Note: the PDK is modified. The flow below ran on ASAP7 with modified .lib files, in which the cells' delays, pin capacitances and power were randomly rescaled. The results are therefore not those of the original ASAP7. The other PDK files (.lef, .gds, wire RC) are unchanged.

$ cat config.mk
export PLATFORM = asap7
export DESIGN_NAME = regfile_writeback
export DESIGN_NICKNAME = d
export VERILOG_FILES = /design/src/rtl/regfile_wb_pkg.sv /design/src/rtl/regfile_wb_fifo.sv /design/src/rtl/regfile_writeback.sv
export SDC_FILE = /design/constraint.sdc
export NUM_CORES = 1
export LEC_CHECK = 0
export ABC_CLOCK_PERIOD_IN_PS = 770
export BUFFER_PORTS_ARGS = -buffer_cell BUFx2_ASAP7_75t_R
export CAP_MARGIN = 20
export CORE_UTILIZATION = 50
export CORNER = TC
export DETAILED_ROUTE_END_ITERATION = 10
export HOLD_SLACK_MARGIN = 8.0
export PLACE_DENSITY = 0.72
export RECOVER_POWER = 25
export SYNTH_ARGS = -nofsm -noshare
export SYNTH_HDL_FRONTEND = slang
export SYNTH_SLANG_ARGS = --single-unit
export TC_NLDM_LIB_FILES = /design/modified/asap7sc7p5t_AO_RVT_TT_nldm_211120.lib /design/modified/asap7sc7p5t_INVBUF_RVT_TT_nldm_220122.lib /design/modified/asap7sc7p5t_OA_RVT_TT_nldm_211120.lib /design/modified/asap7sc7p5t_SIMPLE_RVT_TT_nldm_211120.lib /design/modified/asap7sc7p5t_SEQ_RVT_TT_nldm_220123.lib
$ cat constraint.sdc
# times in ps, capacitances in fF
create_clock -name clk -period 770 [get_ports clk]
set_input_delay 192.5 -clock clk [delete_from_list [all_inputs] [get_ports clk]]
set_output_delay 192.5 -clock clk [all_outputs]
set_load 1 [all_outputs]
$ cat src/rtl/regfile_wb_pkg.sv
// Shared constants for the register-file write-back sequencer.
// Describes queued entries as {word, d, val} and names the pointer-pair base registers.
package regfile_wb_pkg;

    localparam int AW_DEF = 6;
    localparam int VAL_W  = 16;

    // X/Y/Z pointer pairs start on even registers, so they are always written aligned.
    localparam logic [AW_DEF-1:0] REG_X = 6'd26;
    localparam logic [AW_DEF-1:0] REG_Y = 6'd28;
    localparam logic [AW_DEF-1:0] REG_Z = 6'd30;

    function automatic int entry_width(input int aw);
        return 1 + aw + VAL_W;
    endfunction

    localparam int ENTRY_W = entry_width(AW_DEF);

endpackage

$ cat src/rtl/regfile_wb_fifo.sv
// Small synchronous FIFO that holds pending write-back entries.
// Also exposes every slot in head-first order so the top can do hazard compares.
module regfile_wb_fifo #(
    parameter int DEPTH = 2,
    parameter int W     = 23
) (
    input  logic                       clk,
    input  logic                       reset,
    input  logic                       push,
    input  logic [W-1:0]               push_data,
    input  logic                       pop,
    output logic [W-1:0]               head,
    output logic [$clog2(DEPTH):0]     count,
    output logic                       full,
    output logic                       empty,
    output logic [DEPTH*W-1:0]         view_data,
    output logic [DEPTH-1:0]           view_valid
);

    localparam int PW = $clog2(DEPTH);
    localparam int CW = PW + 1;

    logic [W-1:0]  mem [DEPTH];
    logic [PW-1:0] wr_ptr;
    logic [PW-1:0] rd_ptr;

    always_ff @(posedge clk) begin
        if (push) begin
            mem[wr_ptr] <= push_data;
        end
    end

    always_ff @(posedge clk) begin
        if (!reset) begin
            wr_ptr <= '0;
            rd_ptr <= '0;
            count  <= '0;
        end else begin
            if (push) begin
                wr_ptr <= wr_ptr + 1'b1;
            end
            if (pop) begin
                rd_ptr <= rd_ptr + 1'b1;
            end
            if (push && !pop) begin
                count <= count + 1'b1;
            end else if (!push && pop) begin
                count <= count - 1'b1;
            end
        end
    end

    assign head  = mem[rd_ptr];
    assign full  = (count == CW'(DEPTH));
    assign empty = (count == '0);

    // Slot i of the view is the i-th oldest entry; slot 0 is always the head.
    for (genvar g = 0; g < DEPTH; g++) begin : g_view
        logic [PW-1:0] idx;
        assign idx                  = rd_ptr + PW'(g);
        assign view_data[g*W +: W]  = mem[idx];
        assign view_valid[g]        = (CW'(g) < count);
    end

endmodule

$ cat src/rtl/regfile_writeback.sv
// Write-side sequencer for the register file: queues results, drains one write per
// cycle, splits odd-addressed 16-bit results into two byte writes, and flags pending reads.
module regfile_writeback
    import regfile_wb_pkg::*;
#(
    parameter int DEPTH = 2,
    parameter int AW    = AW_DEF
) (
    input  logic          clk,
    input  logic          reset,
    input  logic          in_valid,
    output logic          in_ready,
    input  logic          in_word,
    input  logic [AW-1:0] in_d,
    input  logic [15:0]   in_val,
    output logic          write,
    output logic          write_word,
    output logic [AW-1:0] d,
    output logic [15:0]   Rd,
    input  logic [AW-1:0] q_a,
    input  logic [AW-1:0] q_b,
    output logic          pend_a,
    output logic          pend_b
);

    localparam int EW = entry_width(AW);
    localparam int CW = $clog2(DEPTH) + 1;

    localparam logic [0:0] ST_HEAD = 1'b0;
    localparam logic [0:0] ST_HIGH = 1'b1;

    logic [0:0]         state;
    logic [0:0]         state_next;
    logic               push;
    logic               pop;
    logic [EW-1:0]      head;
    logic [CW-1:0]      count;
    logic [CW-1:0]      count_next;
    logic               full;
    logic               empty;
    logic [DEPTH*EW-1:0] view_data;
    logic [DEPTH-1:0]   view_valid;
    logic               head_word;
    logic [AW-1:0]      head_d;
    logic [15:0]        head_val;
    logic               head_split;
    logic [DEPTH-1:0]   hit_a;
    logic [DEPTH-1:0]   hit_b;

    assign push = in_valid && in_ready && !full;

    regfile_wb_fifo #(
        .DEPTH (DEPTH),
        .W     (EW)
    ) u_fifo (
        .clk        (clk),
        .reset      (reset),
        .push       (push),
        .push_data  ({in_word, in_d, in_val}),
        .pop        (pop),
        .head       (head),
        .count      (count),
        .full       (full),
        .empty      (empty),
        .view_data  (view_data),
        .view_valid (view_valid)
    );

    assign head_word  = head[EW-1];
    assign head_d     = head[VAL_W +: AW];
    assign head_val   = head[VAL_W-1:0];
    assign head_split = head_word && head_d[0];

    // A split entry stays at the head for one extra cycle while its high byte goes out.
    always_comb begin
        pop        = 1'b0;
        state_next = state;
        if (state == ST_HIGH) begin
            pop        = 1'b1;
            state_next = ST_HEAD;
        end else if (!empty) begin
            if (head_split) begin
                state_next = ST_HIGH;
            end else begin
                pop = 1'b1;
            end
        end
    end

    always_comb begin
        count_next = count;
        if (push && !pop) begin
            count_next = count + 1'b1;
        end else if (!push && pop) begin
            count_next = count - 1'b1;
        end
    end

    always_ff @(posedge clk) begin
        if (!reset) begin
            state      <= ST_HEAD;
            in_ready   <= 1'b1;
            write      <= 1'b0;
            write_word <= 1'b0;
            d          <= '0;
            Rd         <= '0;
        end else begin
            state    <= state_next;
            in_ready <= (count_next < CW'(DEPTH));
            if (state == ST_HIGH) begin
                write      <= 1'b1;
                write_word <= 1'b0;
                d          <= head_d + 1'b1;
                Rd         <= {8'h00, head_val[15:8]};
            end else if (!empty) begin
                write      <= 1'b1;
                write_word <= head_word && !head_d[0];
                d          <= head_d;
                Rd         <= (head_word && !head_d[0]) ? head_val : {8'h00, head_val[7:0]};
            end else begin
                write      <= 1'b0;
                write_word <= 1'b0;
            end
        end
    end

    // In HIGH the head's low byte is already written, so only its high register still counts.
    for (genvar g = 0; g < DEPTH; g++) begin : g_hazard
        logic          e_word;
        logic [AW-1:0] e_lo;
        logic [AW-1:0] e_hi;
        logic          lo_live;
        logic          hi_live;
        assign e_word  = view_data[g*EW + EW - 1];
        assign e_lo    = view_data[g*EW + VAL_W +: AW];
        assign e_hi    = e_lo + 1'b1;
        assign lo_live = view_valid[g] && !((g == 0) && (state == ST_HIGH));
        assign hi_live = view_valid[g] && e_word;
        assign hit_a[g] = (lo_live && (q_a == e_lo)) || (hi_live && (q_a == e_hi));
        assign hit_b[g] = (lo_live && (q_b == e_lo)) || (hi_live && (q_b == e_hi));
    end

    assign pend_a = |hit_a;
    assign pend_b = |hit_b;

endmodule

$ cat asap7_excerpts/config.mk
# Excerpt of asap7/config.mk
# A value set with ?= is a default, which the design's own settings replace.
export DONT_USE_CELLS          = *x1p*_ASAP7* *xp*_ASAP7*
export DONT_USE_CELLS          += SDF* ICG*
export IO_PLACER_H             ?= M4
export IO_PLACER_V             ?= M5
export MIN_ROUTING_LAYER       ?= M2
export MIN_CLK_ROUTING_LAYER   ?= M4
export MAX_ROUTING_LAYER       ?= M7
$ cat asap7_excerpts/tech.lef
# Excerpt of asap7/lef/asap7_tech_1x_201209.lef
LAYER M2
  TYPE ROUTING ;
  DIRECTION HORIZONTAL ;
  WIDTH 0.018 ;
  PITCH 0.045 0.036 ;
END M2
LAYER M3
  TYPE ROUTING ;
  DIRECTION VERTICAL ;
  PITCH 0.036 ;
  WIDTH 0.018 ;
END M3
LAYER M4
  TYPE ROUTING ;
  DIRECTION HORIZONTAL ;
  PITCH 0.048 ;
  WIDTH 0.024 ;
END M4
LAYER M5
  TYPE ROUTING ;
  DIRECTION VERTICAL ;
  PITCH 0.048 ;
  WIDTH 0.024 ;
END M5
LAYER M6
  TYPE ROUTING ;
  DIRECTION HORIZONTAL ;
  PITCH 0.064 ;
  WIDTH 0.032 ;
END M6
LAYER M7
  TYPE ROUTING ;
  DIRECTION VERTICAL ;
  PITCH 0.064 ;
  WIDTH 0.032 ;
  TYPE ROUTING ;
  DIRECTION VERTICAL ;
END M7
# Excerpt of asap7/lef/asap7sc7p5t_28_R_1x_220121a.lef
SITE asap7sc7p5t
  CLASS CORE ;
  SIZE 0.054 BY 0.270 ;
END asap7sc7p5t
$ cat asap7_excerpts/setRC.tcl
# Excerpt of asap7/setRC.tcl
# Resistance in kohm and capacitance in fF, per um of wire. Final timing uses extracted values instead.
set_layer_rc -layer M2 -resistance 4.62311E-02 -capacitance 1.84542E-01
set_layer_rc -layer M3 -resistance 3.63251E-02 -capacitance 1.53955E-01
set_layer_rc -layer M4 -resistance 2.03083E-02 -capacitance 1.89434E-01
set_layer_rc -layer M5 -resistance 1.93005E-02 -capacitance 1.71593E-01
set_layer_rc -layer M6 -resistance 1.18619E-02 -capacitance 1.76146E-01
set_layer_rc -layer M7 -resistance 1.25311E-02 -capacitance 1.47030E-01
set_wire_rc -signal -resistance 3.23151E-02 -capacitance 1.73323E-01
set_wire_rc -clock -resistance 5.13971E-02 -capacitance 1.44549E-01
$ cat asap7_excerpts/modified/cells.lib
/* modified .lib (not the original values) */
/* Excerpt of the modified library that the flow read. It holds, for a selection of cell families,
   the type with the most total area after synthesis. Some cells of the worst setup path after
   synthesis are included. Delay tables are given for some arcs of that path, cut to the rows and
   columns near its slews and loads. Where several tables fit an arc's edges, the slowest sets its
   delay; tables that set no delay on this path are left out. The other tables are samples, cut to
   their first index points. All files have the units and conditions of the first. Everything else
   is left out. */
/* /design/modified/asap7sc7p5t_AO_RVT_TT_nldm_211120.lib (modified) */
library (asap7sc7p5t_AO_RVT_TT_nldm_211120) {
  delay_model : table_lookup;
  capacitive_load_unit (1,ff);
  leakage_power_unit : "1pW";
  time_unit : "1ps";
  voltage_unit : "1V";
  input_threshold_pct_fall : 50;
  input_threshold_pct_rise : 50;
  nom_voltage : 0.7;
  output_threshold_pct_fall : 50;
  output_threshold_pct_rise : 50;
  slew_lower_threshold_pct_fall : 10;
  slew_lower_threshold_pct_rise : 10;
  slew_upper_threshold_pct_fall : 90;
  slew_upper_threshold_pct_rise : 90;
  lu_table_template (delay_template_7x7_x1) {
    variable_1 : input_net_transition;
    variable_2 : total_output_net_capacitance;
  }
  power_lut_template (power_template_7x7_x1) {
    variable_1 : input_transition_time;
    variable_2 : total_output_net_capacitance;
  }
  cell (AO21x1_ASAP7_75t_R) {
    area : 0.08748;
    leakage_power () {
      value : 49.7465;
    }
    pin (Y) {
      direction : output;
      function : "(A1 * A2) + (B)";
      timing () {
        related_pin : "A2";
        timing_sense : positive_unate;
        timing_type : combinational;
        cell_fall (delay_template_7x7_x1) {
          index_1 ("20, 40");
          index_2 ("0.72, 1.44");
          values ( \
            "28.2397, 31.884", \
            "34.2141, 38.0148" \
          );
        }
      }
      internal_power () {
        related_pin : "B";
        when : "(!A1 * !A2)";
        rise_power (power_template_7x7_x1) {
          index_1 ("5, 10, 20");
          index_2 ("0.72, 1.44");
          values ( \
            "0.192037, 0.199739", \
            "0.184133, 0.1914", \
            "0.176388, 0.182513" \
          );
        }
      }
    }
    pin (A1) {
      direction : input;
      capacitance : 0.428139;
    }
    pin (A2) {
      direction : input;
      capacitance : 0.438915;
    }
    pin (B) {
      direction : input;
      capacitance : 0.439467;
    }
  }
}
/* /design/modified/asap7sc7p5t_INVBUF_RVT_TT_nldm_220122.lib (modified) */
library (asap7sc7p5t_INVBUF_RVT_TT_nldm_211120) {
  lu_table_template (delay_template_7x7_x1) {
    variable_1 : input_net_transition;
    variable_2 : total_output_net_capacitance;
  }
  cell (BUFx2_ASAP7_75t_R) {
    area : 0.0729;
    leakage_power () {
      value : 68.213;
    }
    pin (Y) {
      direction : output;
      function : "A";
    }
    pin (A) {
      direction : input;
      capacitance : 0.454137;
    }
  }
  cell (BUFx6f_ASAP7_75t_R) {
    area : 0.1458;
    pin (Y) {
      direction : output;
      function : "A";
      timing () {
        related_pin : "A";
        timing_sense : positive_unate;
        timing_type : combinational;
        cell_rise (delay_template_7x7_x1) {
          index_1 ("20, 40");
          index_2 ("2.88, 5.76, 11.52");
          values ( \
            "28.0102, 31.4277, 37.4498", \
            "35.0886, 38.6108, 44.699" \
          );
        }
      }
    }
    pin (A) {
      direction : input;
      capacitance : 1.02244;
    }
  }
  cell (INVx1_ASAP7_75t_R) {
    area : 0.04374;
    leakage_power () {
      value : 34.2764;
    }
    pin (Y) {
      direction : output;
      function : "!A";
    }
    pin (A) {
      direction : input;
      capacitance : 0.483544;
    }
  }
  cell (INVx2_ASAP7_75t_R) {
    area : 0.05832;
    pin (Y) {
      direction : output;
      function : "!A";
      timing () {
        related_pin : "A";
        timing_sense : negative_unate;
        timing_type : combinational;
        cell_fall (delay_template_7x7_x1) {
          index_1 ("10, 20, 40");
          index_2 ("1.44, 2.88, 5.76");
          values ( \
            "11.3301, 15.251, 22.4893", \
            "14.8724, 20.115, 28.0654", \
            "19.5297, 26.7758, 37.5588" \
          );
        }
      }
    }
    pin (A) {
      direction : input;
      capacitance : 0.930392;
    }
  }
}
/* /design/modified/asap7sc7p5t_OA_RVT_TT_nldm_211120.lib (modified) */
library (asap7sc7p5t_OA_RVT_TT_nldm_211120) {
  lu_table_template (delay_template_7x7_x1) {
    variable_1 : input_net_transition;
    variable_2 : total_output_net_capacitance;
  }
  cell (OA211x2_ASAP7_75t_R) {
    area : 0.11664;
    leakage_power () {
      value : 66.5473;
    }
    pin (Y) {
      direction : output;
      function : "(A1 * B * C) + (A2 * B * C)";
    }
    pin (A1) {
      direction : input;
      capacitance : 0.492973;
    }
    pin (A2) {
      direction : input;
      capacitance : 0.522077;
    }
    pin (B) {
      direction : input;
      capacitance : 0.39775;
    }
    pin (C) {
      direction : input;
      capacitance : 0.408499;
    }
  }
  cell (OA21x2_ASAP7_75t_R) {
    area : 0.10206;
    pin (Y) {
      direction : output;
      function : "(A1 * B) + (A2 * B)";
      timing () {
        related_pin : "B";
        timing_sense : positive_unate;
        timing_type : combinational;
        when : "(A1 * !A2)";
        cell_fall (delay_template_7x7_x1) {
          index_1 ("10, 20, 40");
          index_2 ("1.44, 2.88");
          values ( \
            "26.007, 30.156", \
            "31.0074, 35.1564", \
            "39.4684, 43.7751" \
          );
        }
      }
    }
    pin (A1) {
      direction : input;
      capacitance : 0.560231;
    }
    pin (A2) {
      direction : input;
      capacitance : 0.59074;
    }
    pin (B) {
      direction : input;
      capacitance : 0.578381;
    }
  }
}
/* /design/modified/asap7sc7p5t_SIMPLE_RVT_TT_nldm_211120.lib (modified) */
library (asap7sc7p5t_SIMPLE_RVT_TT_nldm_211120) {
  lu_table_template (delay_template_7x7_x1) {
    variable_1 : input_net_transition;
    variable_2 : total_output_net_capacitance;
  }
  power_lut_template (power_template_7x7_x1) {
    variable_1 : input_transition_time;
    variable_2 : total_output_net_capacitance;
  }
  cell (AND2x2_ASAP7_75t_R) {
    area : 0.08748;
    leakage_power () {
      value : 113.837;
    }
    pin (Y) {
      direction : output;
      function : "(A * B)";
      timing () {
        related_pin : "A";
        timing_sense : positive_unate;
        timing_type : combinational;
        cell_rise (delay_template_7x7_x1) {
          index_1 ("5, 10, 20");
          index_2 ("1.44, 2.88");
          values ( \
            "22.1724, 26.261", \
            "23.5545, 27.6308", \
            "26.1887, 30.2579" \
          );
        }
      }
    }
    pin (A) {
      direction : input;
      capacitance : 0.45916;
    }
    pin (B) {
      direction : input;
      capacitance : 0.500006;
    }
  }
  cell (NAND2x1_ASAP7_75t_R) {
    area : 0.08748;
    leakage_power () {
      value : 62.9525;
    }
    pin (Y) {
      direction : output;
      function : "(!A) + (!B)";
      timing () {
        related_pin : "A";
        timing_sense : negative_unate;
        timing_type : combinational;
        cell_rise (delay_template_7x7_x1) {
          index_1 ("5, 10, 20");
          index_2 ("0.72, 1.44, 2.88");
          values ( \
            "10.9997, 14.1418, 20.2702", \
            "12.818, 16.0632, 22.1712", \
            "16.6957, 19.8798, 26.0634" \
          );
        }
      }
    }
    pin (A) {
      direction : input;
      capacitance : 0.851557;
    }
    pin (B) {
      direction : input;
      capacitance : 0.851685;
    }
  }
  cell (NOR2x1_ASAP7_75t_R) {
    area : 0.08748;
    leakage_power () {
      value : 32.8251;
    }
    pin (Y) {
      direction : output;
      function : "(!A * !B)";
      timing () {
        related_pin : "A";
        timing_sense : negative_unate;
        timing_type : combinational;
        cell_rise (delay_template_7x7_x1) {
          index_1 ("5, 10, 20");
          index_2 ("0.72, 1.44");
          values ( \
            "9.97086, 12.985", \
            "11.5862, 14.6242", \
            "14.151, 17.5314" \
          );
        }
      }
      internal_power () {
        related_pin : "B";
        rise_power (power_template_7x7_x1) {
          index_1 ("5, 10, 20");
          index_2 ("0.72, 1.44");
          values ( \
            "0.371772, 0.379058", \
            "0.359985, 0.371197", \
            "0.351893, 0.357866" \
          );
        }
      }
    }
    pin (A) {
      direction : input;
      capacitance : 0.761034;
    }
    pin (B) {
      direction : input;
      capacitance : 0.773057;
    }
  }
  cell (OR3x1_ASAP7_75t_R) {
    area : 0.08748;
    leakage_power () {
      value : 59.2719;
    }
    pin (Y) {
      direction : output;
      function : "(A) + (B) + (C)";
    }
    pin (A) {
      direction : input;
      capacitance : 0.561934;
    }
    pin (B) {
      direction : input;
      capacitance : 0.525409;
    }
    pin (C) {
      direction : input;
      capacitance : 0.525681;
    }
  }
  cell (OR4x1_ASAP7_75t_R) {
    area : 0.10206;
    pin (Y) {
      direction : output;
      function : "(A) + (B) + (C) + (D)";
      timing () {
        related_pin : "A";
        timing_sense : positive_unate;
        timing_type : combinational;
        cell_fall (delay_template_7x7_x1) {
          index_1 ("10, 20");
          index_2 ("0.72, 1.44");
          values ( \
            "40.0296, 45.0353", \
            "42.8958, 47.9126" \
          );
        }
      }
    }
    pin (A) {
      direction : input;
      capacitance : 0.566366;
    }
    pin (B) {
      direction : input;
      capacitance : 0.524262;
    }
    pin (C) {
      direction : input;
      capacitance : 0.520388;
    }
    pin (D) {
      direction : input;
      capacitance : 0.53887;
    }
  }
  cell (XNOR2x2_ASAP7_75t_R) {
    area : 0.16038;
    leakage_power () {
      value : 149.018;
    }
    pin (Y) {
      direction : output;
      function : "(A * B) + (!A * !B)";
    }
    pin (A) {
      direction : input;
      capacitance : 0.680859;
    }
    pin (B) {
      direction : input;
      capacitance : 0.658244;
    }
  }
  cell (XOR2x2_ASAP7_75t_R) {
    area : 0.16038;
    pin (Y) {
      direction : output;
      function : "(A * !B) + (!A * B)";
      timing () {
        related_pin : "B";
        timing_sense : negative_unate;
        timing_type : combinational;
        when : "A";
        cell_rise (delay_template_7x7_x1) {
          index_1 ("10, 20, 40, 80");
          index_2 ("1.44, 2.88");
          values ( \
            "50.3841, 55.9563", \
            "55.4769, 61.0484", \
            "64.1151, 69.7833", \
            "76.4424, 82.0107" \
          );
        }
      }
    }
    pin (A) {
      direction : input;
      capacitance : 0.644586;
    }
    pin (B) {
      direction : input;
      capacitance : 0.680422;
    }
  }
}
/* /design/modified/asap7sc7p5t_SEQ_RVT_TT_nldm_220123.lib (modified) */
library (asap7sc7p5t_SEQ_RVT_TT_nldm_220123) {
  lu_table_template (delay_template_7x7) {
    variable_1 : input_net_transition;
    variable_2 : total_output_net_capacitance;
  }
  power_lut_template (passive_power_template_7x1) {
    variable_1 : input_transition_time;
  }
  cell (DFFHQNx1_ASAP7_75t_R) {
    area : 0.2916;
    leakage_power () {
      value : 101.084;
    }
    pin (QN) {
      direction : output;
      function : "IQN";
      timing () {
        related_pin : "CLK";
        timing_sense : non_unate;
        timing_type : rising_edge;
        cell_rise (delay_template_7x7) {
          index_1 ("5, 10");
          index_2 ("0.72, 1.44");
          values ( \
            "60.4824, 66.7685", \
            "62.7086, 69.0017" \
          );
        }
      }
    }
    pin (CLK) {
      direction : input;
      capacitance : 0.398778;
      internal_power () {
        when : "(!D * !QN)";
        fall_power (passive_power_template_7x1) {
          index_1 ("5, 10, 20");
          values ( \
            "0.694343, 0.69019, 0.683052" \
          );
        }
      }
    }
    pin (D) {
      direction : input;
      capacitance : 0.46941;
    }
    ff (IQN,IQNN) {
      clocked_on : "CLK";
      next_state : "!D";
    }
  }
}
(results with the modified .lib)
======== Word level (Yosys, flattened, before mapping) ========
Memory sizes are Yosys's and may differ from the RTL's. A register that Yosys moved wholly into a read port is not among the register bits.
Index checks and enable logic that the tools add are counted.
operators by class
  add/subtract/negate cells ............... 6
  multipliers ............................. 0
  divide/modulo/power cells ............... 0
  magnitude comparators ................... 3
  eq/ne operators ......................... 10
  shift-type cells ........................ 0
  muxes and demuxes ....................... 17
  bitwise gates (word level) .............. 1
  reductions and logical operators ........ 31
operators by type and width
  kind                 number
  $eq 6x6->1           8
  $logic_and 1x1->1    17
  $mux 16              1
  $mux 8               2
  $add 6x1->6 const B  2
  $mux 6               2
  $mux 1               10
  $reduce_or 2->1      3
  $logic_not 1->1      5
  $logic_or 1x1->1     4
  $lt 1x2->1 const A   2
  $mux 2               2
  $reduce_or 3->1      1
  $add 1x1->1 const B  2
  $add 2x1->2 const B  1
  $eq 2x2->1 const B   1
  $logic_not 2->1      1
  $lt 2x2->1 const B   1
  $ne 2x2->1 const B   1
  $sub 2x1->2 const B  1
  $not 1->1            1
word-level totals
  register bits ........................... 30
  latch bits .............................. 0
  RAM bits ................................ 46
  bits in read-only memories .............. 0
  input port bits ......................... 38
  output and inout port bits .............. 27
  word-level logic and storage cells ...... 79
  memories kept ........................... 1
memory list
  memory      words  bits a word  read ports  clocked after memory_dff  wr ports  RTL line               source
  u_fifo.mem  2      23           2           1                         1         regfile_wb_fifo.sv:23  logic [W-1:0] mem [DEPTH];

======== Longest topological paths before layout ========
  depth after elaboration ................. 8
  mapped depth ............................ 9
  mapped depth without buffers ............ 7

======== By module ========
Synthesis repeated with hierarchy kept, for this count alone.
second synthesis, totals
  cells, all modules ...................... 601
  area, all modules ....................... 70.305 um^2
by module, submodules not included
  module             instances  cells each  area each (um^2)  seq. area each (um^2)
  regfile_wb_fifo    1          347         40.008            14.872
  regfile_writeback  1          254         30.297            7.582

======== Least setup slack after synthesis ========
Ideal clock, no wire load.
  path type ............................... reg-to-output
  from .................................... reg with a tool-made name
  to ...................................... out pend_a
  arrival time ............................ 410.6 ps
  path slack .............................. 166.9 ps
  stages on the path, launching flop included .. 10
  buffers on the path ..................... 2
  path through ............................ DFFHQNx1 -> BUFx6f -> INVx2 -> AO21x1 -> BUFx3 -> XOR2x2 -> XNOR2x2 -> OA21x2 -> OA211x2 -> OR4x1
RTL lines
  item           RTL line                 source
  end, declared  regfile_writeback.sv:22  output logic pend_a,

======== Use of the excerpt's cells after synthesis ========
cells by type
  library cell                   number  total area (um^2)
  DFFHQNx1                       77      22.453
  AO21x1                         74      6.474
  NOR2x1                         59      5.161
  AND2x2                         40      3.499
  OA211x2                        28      3.266
  XNOR2x2                        19      3.047
  XOR2x2                         19      3.047
  INVx1                          51      2.231
  BUFx2                          29      2.114
  NAND2x1                        14      1.225
  OA21x2                         11      1.123
  OR3x1                          8       0.700
  OR4x1                          4       0.408
  BUFx6f                         1       0.146
  INVx2                          2       0.117
  types not in the excerpt (15)  66      8.077
  all cells                      502     63.088

======== Slew, load and delay along the worst setup path after synthesis ========
Ideal clock, no wire load.
start of the path
  path type ............................... reg-to-output
  launch clock arrival .................... 0.0 ps
arc by arc
  library cell  arc      transitions  slew at the input (ps)  load capacitance (fF)  cell delay (ps)  output arrival (ps)
  DFFHQNx1      CLK->QN  rise->rise   0.0                     1.02                   60.9             60.9
  BUFx6f        A->Y     rise->rise   26.8                    4.90                   32.8             93.7
  INVx2         A->Y     rise->fall   17.0                    4.80                   23.8             117.6
  AO21x1        A2->Y    fall->fall   29.7                    0.54                   30.2             147.7
  BUFx3         A->Y     fall->fall   11.3                    5.38                   34.5             182.2
  XOR2x2        B->Y     fall->rise   23.7                    1.32                   56.6             238.8
  XNOR2x2       B->Y     rise->fall   18.2                    0.57                   52.3             291.1
  OA21x2        B->Y     fall->fall   13.3                    0.40                   24.7             315.8
  OA211x2       C->Y     fall->fall   11.0                    0.56                   50.7             366.5
  OR4x1         A->Y     fall->fall   17.5                    1.00                   44.1             410.6
end of the path
  arrival time ............................ 410.6 ps
  required time ........................... 577.5 ps
  path slack .............................. 166.9 ps

(results with the modified .lib)
==> reports/summary.log <==
qor: timing.layout_worst_path_cycle_share 97.4%
qor: worst_setup_path.critPathBufInv 2
qor: placed_design.io_buffer_count 64
qor: timing.setup_repair_after_global_routing_missed_its_margin false
qor: route.drtIter0Drc 145
qor: timing.totalNegativeSetupSlack 0 ps
qor: timing.finalWorstPathRequiredPeriod 750 ps
qor: layout.area_delta_synth_final 10.3%
qor: synthesis.postSynthRegisterBits 77
qor: synthesis.synth_seq_area_share 35.6%
qor: floorplan.io_pins 65
qor: grt.grt_max_degree 48
qor: floorplan.die_h 13.2 um
qor: floorplan.initial_core_util 51.0%
qor: timing.skew 6.22 ps
qor: timing.slew-limit-headroom 31.4%
qor: floorplan.core_region_area 124 um^2
qor: run.max-cap-violations 0
qor: worst_setup_path.cp-end-kind primary output
qor: synthesis.post_synth_instance_area 63.1 um^2
qor: grt.first_global_vias 4034
qor: grt.grt_pass1_wl 1900 um
qor: power.peakVddDrop 4.95 mV
qor: grt.grt_remaining_overflow 0
qor: cts.htree_levels 3
qor: route.post-route-drc-count 0
qor: route.via_per_inst 6.86
qor: worst_setup_path.timing.critical_path.required 578 ps
qor: timing.fmax 1330 MHz
qor: route.route.detailed.wl_per_inst 1.84 um
qor: timing.timing.final.setup_violations 0
qor: layout.fin_nets 584
qor: worst_hold_path.hp-class reg -> reg
qor: cts.clock-root-buffer BUFx4_ASAP7_75t_R
qor: synthesis.yosysWarnings 1
qor: timing.slew_worst_pin 219 ps
qor: cts.numCtsBuffers 9
qor: synthesis.syn-instance-count 502
qor: route.num_vias 4341
qor: synthesis.syn_nets 540
qor: worst_setup_path.crit_family compound AO/OA/AOI/OAI gates
qor: worst_setup_path.critical_path_cell_list INVx6 -> AO21x2 -> XOR2x2 -> XNOR2x2 -> OA21x2 -> OA211x2 -> OR4x1 -> BUFx2
qor: worst_setup_path.timing.setup.critical_path_class reg -> out
qor: layout.share_of_layout_cells_above_drive_strength_1 37.9%
qor: worst_setup_path.timing.critical_path.from_type flip-flop
qor: worst_setup_path.rr_startpoint u_fifo.count[0]$_SDFFE_PN0P_
qor: cts.tritoncts_num_sinks 77
qor: outcome.outcome finished, final reports clean
qor: floorplan.floorplan.rows 41
qor: worst_setup_path.timing.critical_path.fanout_max 27
qor: floorplan.fp.dieArea 175 um^2
qor: cts.insertion_delay 90 ps
qor: worst_hold_path.worst_hold_launch Rd[15]$_SDFFE_PP0N_
qor: floorplan.die_width 13.2 um
qor: placed_design.gp_congestion 0.569
qor: cts.tritoncts done
qor: worst_setup_path.slowest_stage DFFHQNx2_ASAP7_75t_R
qor: grt.grt_util_all_layers 8.22%
qor: power.powerDensity 13000 mW/mm^2
qor: route.routed_wl 1170 um
qor: placed_design.place_worst_setup_slack 26.5 ps
qor: timing.timing_hold_violations_final 0
qor: timing.final-max-slew-violation-count 0
qor: worst_setup_path.worstPathArrival 558 ps
qor: timing.final_ws_setup 19.7 ps
qor: power.cellLeakagePower 28.0 nW
qor: synthesis.synthDistinctLibCells 30
qor: placed_design.dpl.hpwl 881 um
qor: cts.clk_pin_slew_worst_paths 33 ps
qor: cts.clk_path_buf_depth 2
qor: synthesis.synthesis.area_per_instance 0.126 um^2
qor: worst_setup_path.max_stage_delay 100 ps
qor: route.final_antenna_net_count 0
qor: layout.layout.core_utilization 56.2%
qor: layout.diodes 0
qor: route.detailedRoute.firstPassIterationCount 4
-- flip-flops by register name (all words and copies together) (netlist names), named ones only --
name,count
Rd,16
write,1
u_fifo.mem,46
in_ready,1
u_fifo.rd_ptr,1
u_fifo.wr_ptr,1
d,6
state,1
u_fifo.count,2
write_word,1
-- cells by family after synthesis --
family	count (synthesis)	synth area share, %
AOI/OAI and AO/OA	146	24.8
buffers and inverters	88	8.00
and+or+nand+nor	153	22.0
xor gates and xnor gates	38	9.66
DFF	77	35.6
-- cell type report --
type                       instances  area, um^2
clock buffer                      12        1.14
clock inverter                     4       0.598
fill                             681        54.2
inverter                          53        2.41
multi-input combinational        337        35.6
sequential                        77        22.5
tap                               82        2.39
timing repair buffer              68        4.97
-- report_power, final --
group,internal (W),switching (W),total [W]
clock,0.0000494,0.0000372,0.0000866
combinational,0.000343,0.000167,0.000511
sequential,0.000265,0.0000440,0.000309
-- per-stage QoR --
step                      power (W)  std cells  hold slack, ps  instance area, um^2
after global placement     0.000819        614            70.4                 67.5
after detailed placement   0.000824        614            71.1                 67.5
final                      0.000907        633            70.1                 69.6
after global routing       0.000937        633            72.4                 69.6
after floorplan            0.000784        502            67.6                 63.1
after CTS                  0.000909        633            70.7                 69.6
-- placed cells by master, fill, tap and decap left out, types with 4 or more instances in the layout --
cell | Yosys | routed
DFFHQNx1_ASAP7_75t_R | 77 | 76
AO221x1_ASAP7_75t_R | 8 | 8
XOR2x2_ASAP7_75t_R | 19 | 19
OA21x2_ASAP7_75t_R | 11 | 11
INVx1_ASAP7_75t_R | 51 | 51
AND2x2_ASAP7_75t_R | 40 | 40
AND5x1_ASAP7_75t_R | 4 | 4
AO21x1_ASAP7_75t_R | 74 | 73
NOR2x1_ASAP7_75t_R | 59 | 59
AND3x1_ASAP7_75t_R | 8 | 8
BUFx4_ASAP7_75t_R | 0 | 9
OR3x1_ASAP7_75t_R | 8 | 8
NAND2x1_ASAP7_75t_R | 14 | 14
OR4x1_ASAP7_75t_R | 4 | 4
AND4x1_ASAP7_75t_R | 10 | 10
OA211x2_ASAP7_75t_R | 28 | 28
AOI211x1_ASAP7_75t_R | 7 | 7
OAI21x1_ASAP7_75t_R | 4 | 4
XNOR2x2_ASAP7_75t_R | 19 | 19
OAI22x1_ASAP7_75t_R | 7 | 7
BUFx2_ASAP7_75t_R | 29 | 70
-- path summary, 6_finish.rpt --
path                                     end  slack [ps]  cells after the start
setup / recovery                      pend_a          20                      8
hold / removal           Rd[15]$_SDFFE_PP0N_          70                      1
setup reg to reg  u_fifo.wr_ptr$_SDFFE_PN0P_         335                      4
hold reg to reg          Rd[15]$_SDFFE_PP0N_          70                      1
-- timing repair --
item                       in CTS  in global routing
setup buffers                   4                  0
resized for setup               4                  2
setup endpoints to repair       2                  1
hold buffers                    0                  0
-- layer usage --
metal / wire length [um] / global-route usage, % / vias to the layer above
M1: - / - / 1780
M2: 524 / 20.7 / 2311
M3: 507 / 14.7 / 202
M4: 92 / 2.05 / 48
M5: 43 / 3.15 / 0
M6: 0 / 0 / 0
M7: 0 / 0 / -
-- cells in the mapped netlist --
| cell | n | share of area (%) |
|---|---|---|
| NAND2x1_ASAP7_75t_R | 14 | 1.9 |
| BUFx6f_ASAP7_75t_R | 1 | 0.23 |
| AND2x2_ASAP7_75t_R | 40 | 5.5 |
| OA22x2_ASAP7_75t_R | 1 | 0.23 |
| OAI21x1_ASAP7_75t_R | 4 | 0.74 |
| NOR3x1_ASAP7_75t_R | 2 | 0.51 |
| OR4x1_ASAP7_75t_R | 4 | 0.65 |
| AOI22x1_ASAP7_75t_R | 1 | 0.23 |
| AO21x1_ASAP7_75t_R | 74 | 10 |
| OR2x2_ASAP7_75t_R | 3 | 0.42 |
| AND5x1_ASAP7_75t_R | 4 | 0.74 |
| AOI21x1_ASAP7_75t_R | 3 | 0.55 |
| DFFHQNx1_ASAP7_75t_R | 77 | 36 |
| XNOR2x2_ASAP7_75t_R | 19 | 4.8 |
| OR5x1_ASAP7_75t_R | 1 | 0.18 |
| OA211x2_ASAP7_75t_R | 28 | 5.2 |
| BUFx3_ASAP7_75t_R | 5 | 0.69 |
| INVx1_ASAP7_75t_R | 51 | 3.5 |
| XOR2x2_ASAP7_75t_R | 19 | 4.8 |
| AND4x1_ASAP7_75t_R | 10 | 1.6 |
| NOR2x1_ASAP7_75t_R | 59 | 8.2 |
| AO32x1_ASAP7_75t_R | 2 | 0.37 |
| OR3x1_ASAP7_75t_R | 8 | 1.1 |
| BUFx2_ASAP7_75t_R | 29 | 3.4 |
| AO221x1_ASAP7_75t_R | 8 | 1.8 |
| OA21x2_ASAP7_75t_R | 11 | 1.8 |
| OAI22x1_ASAP7_75t_R | 7 | 1.6 |
| AOI211x1_ASAP7_75t_R | 7 | 1.9 |
| AND3x1_ASAP7_75t_R | 8 | 1.1 |
| INVx2_ASAP7_75t_R | 2 | 0.18 |
(Power assumes the default switching activity.)
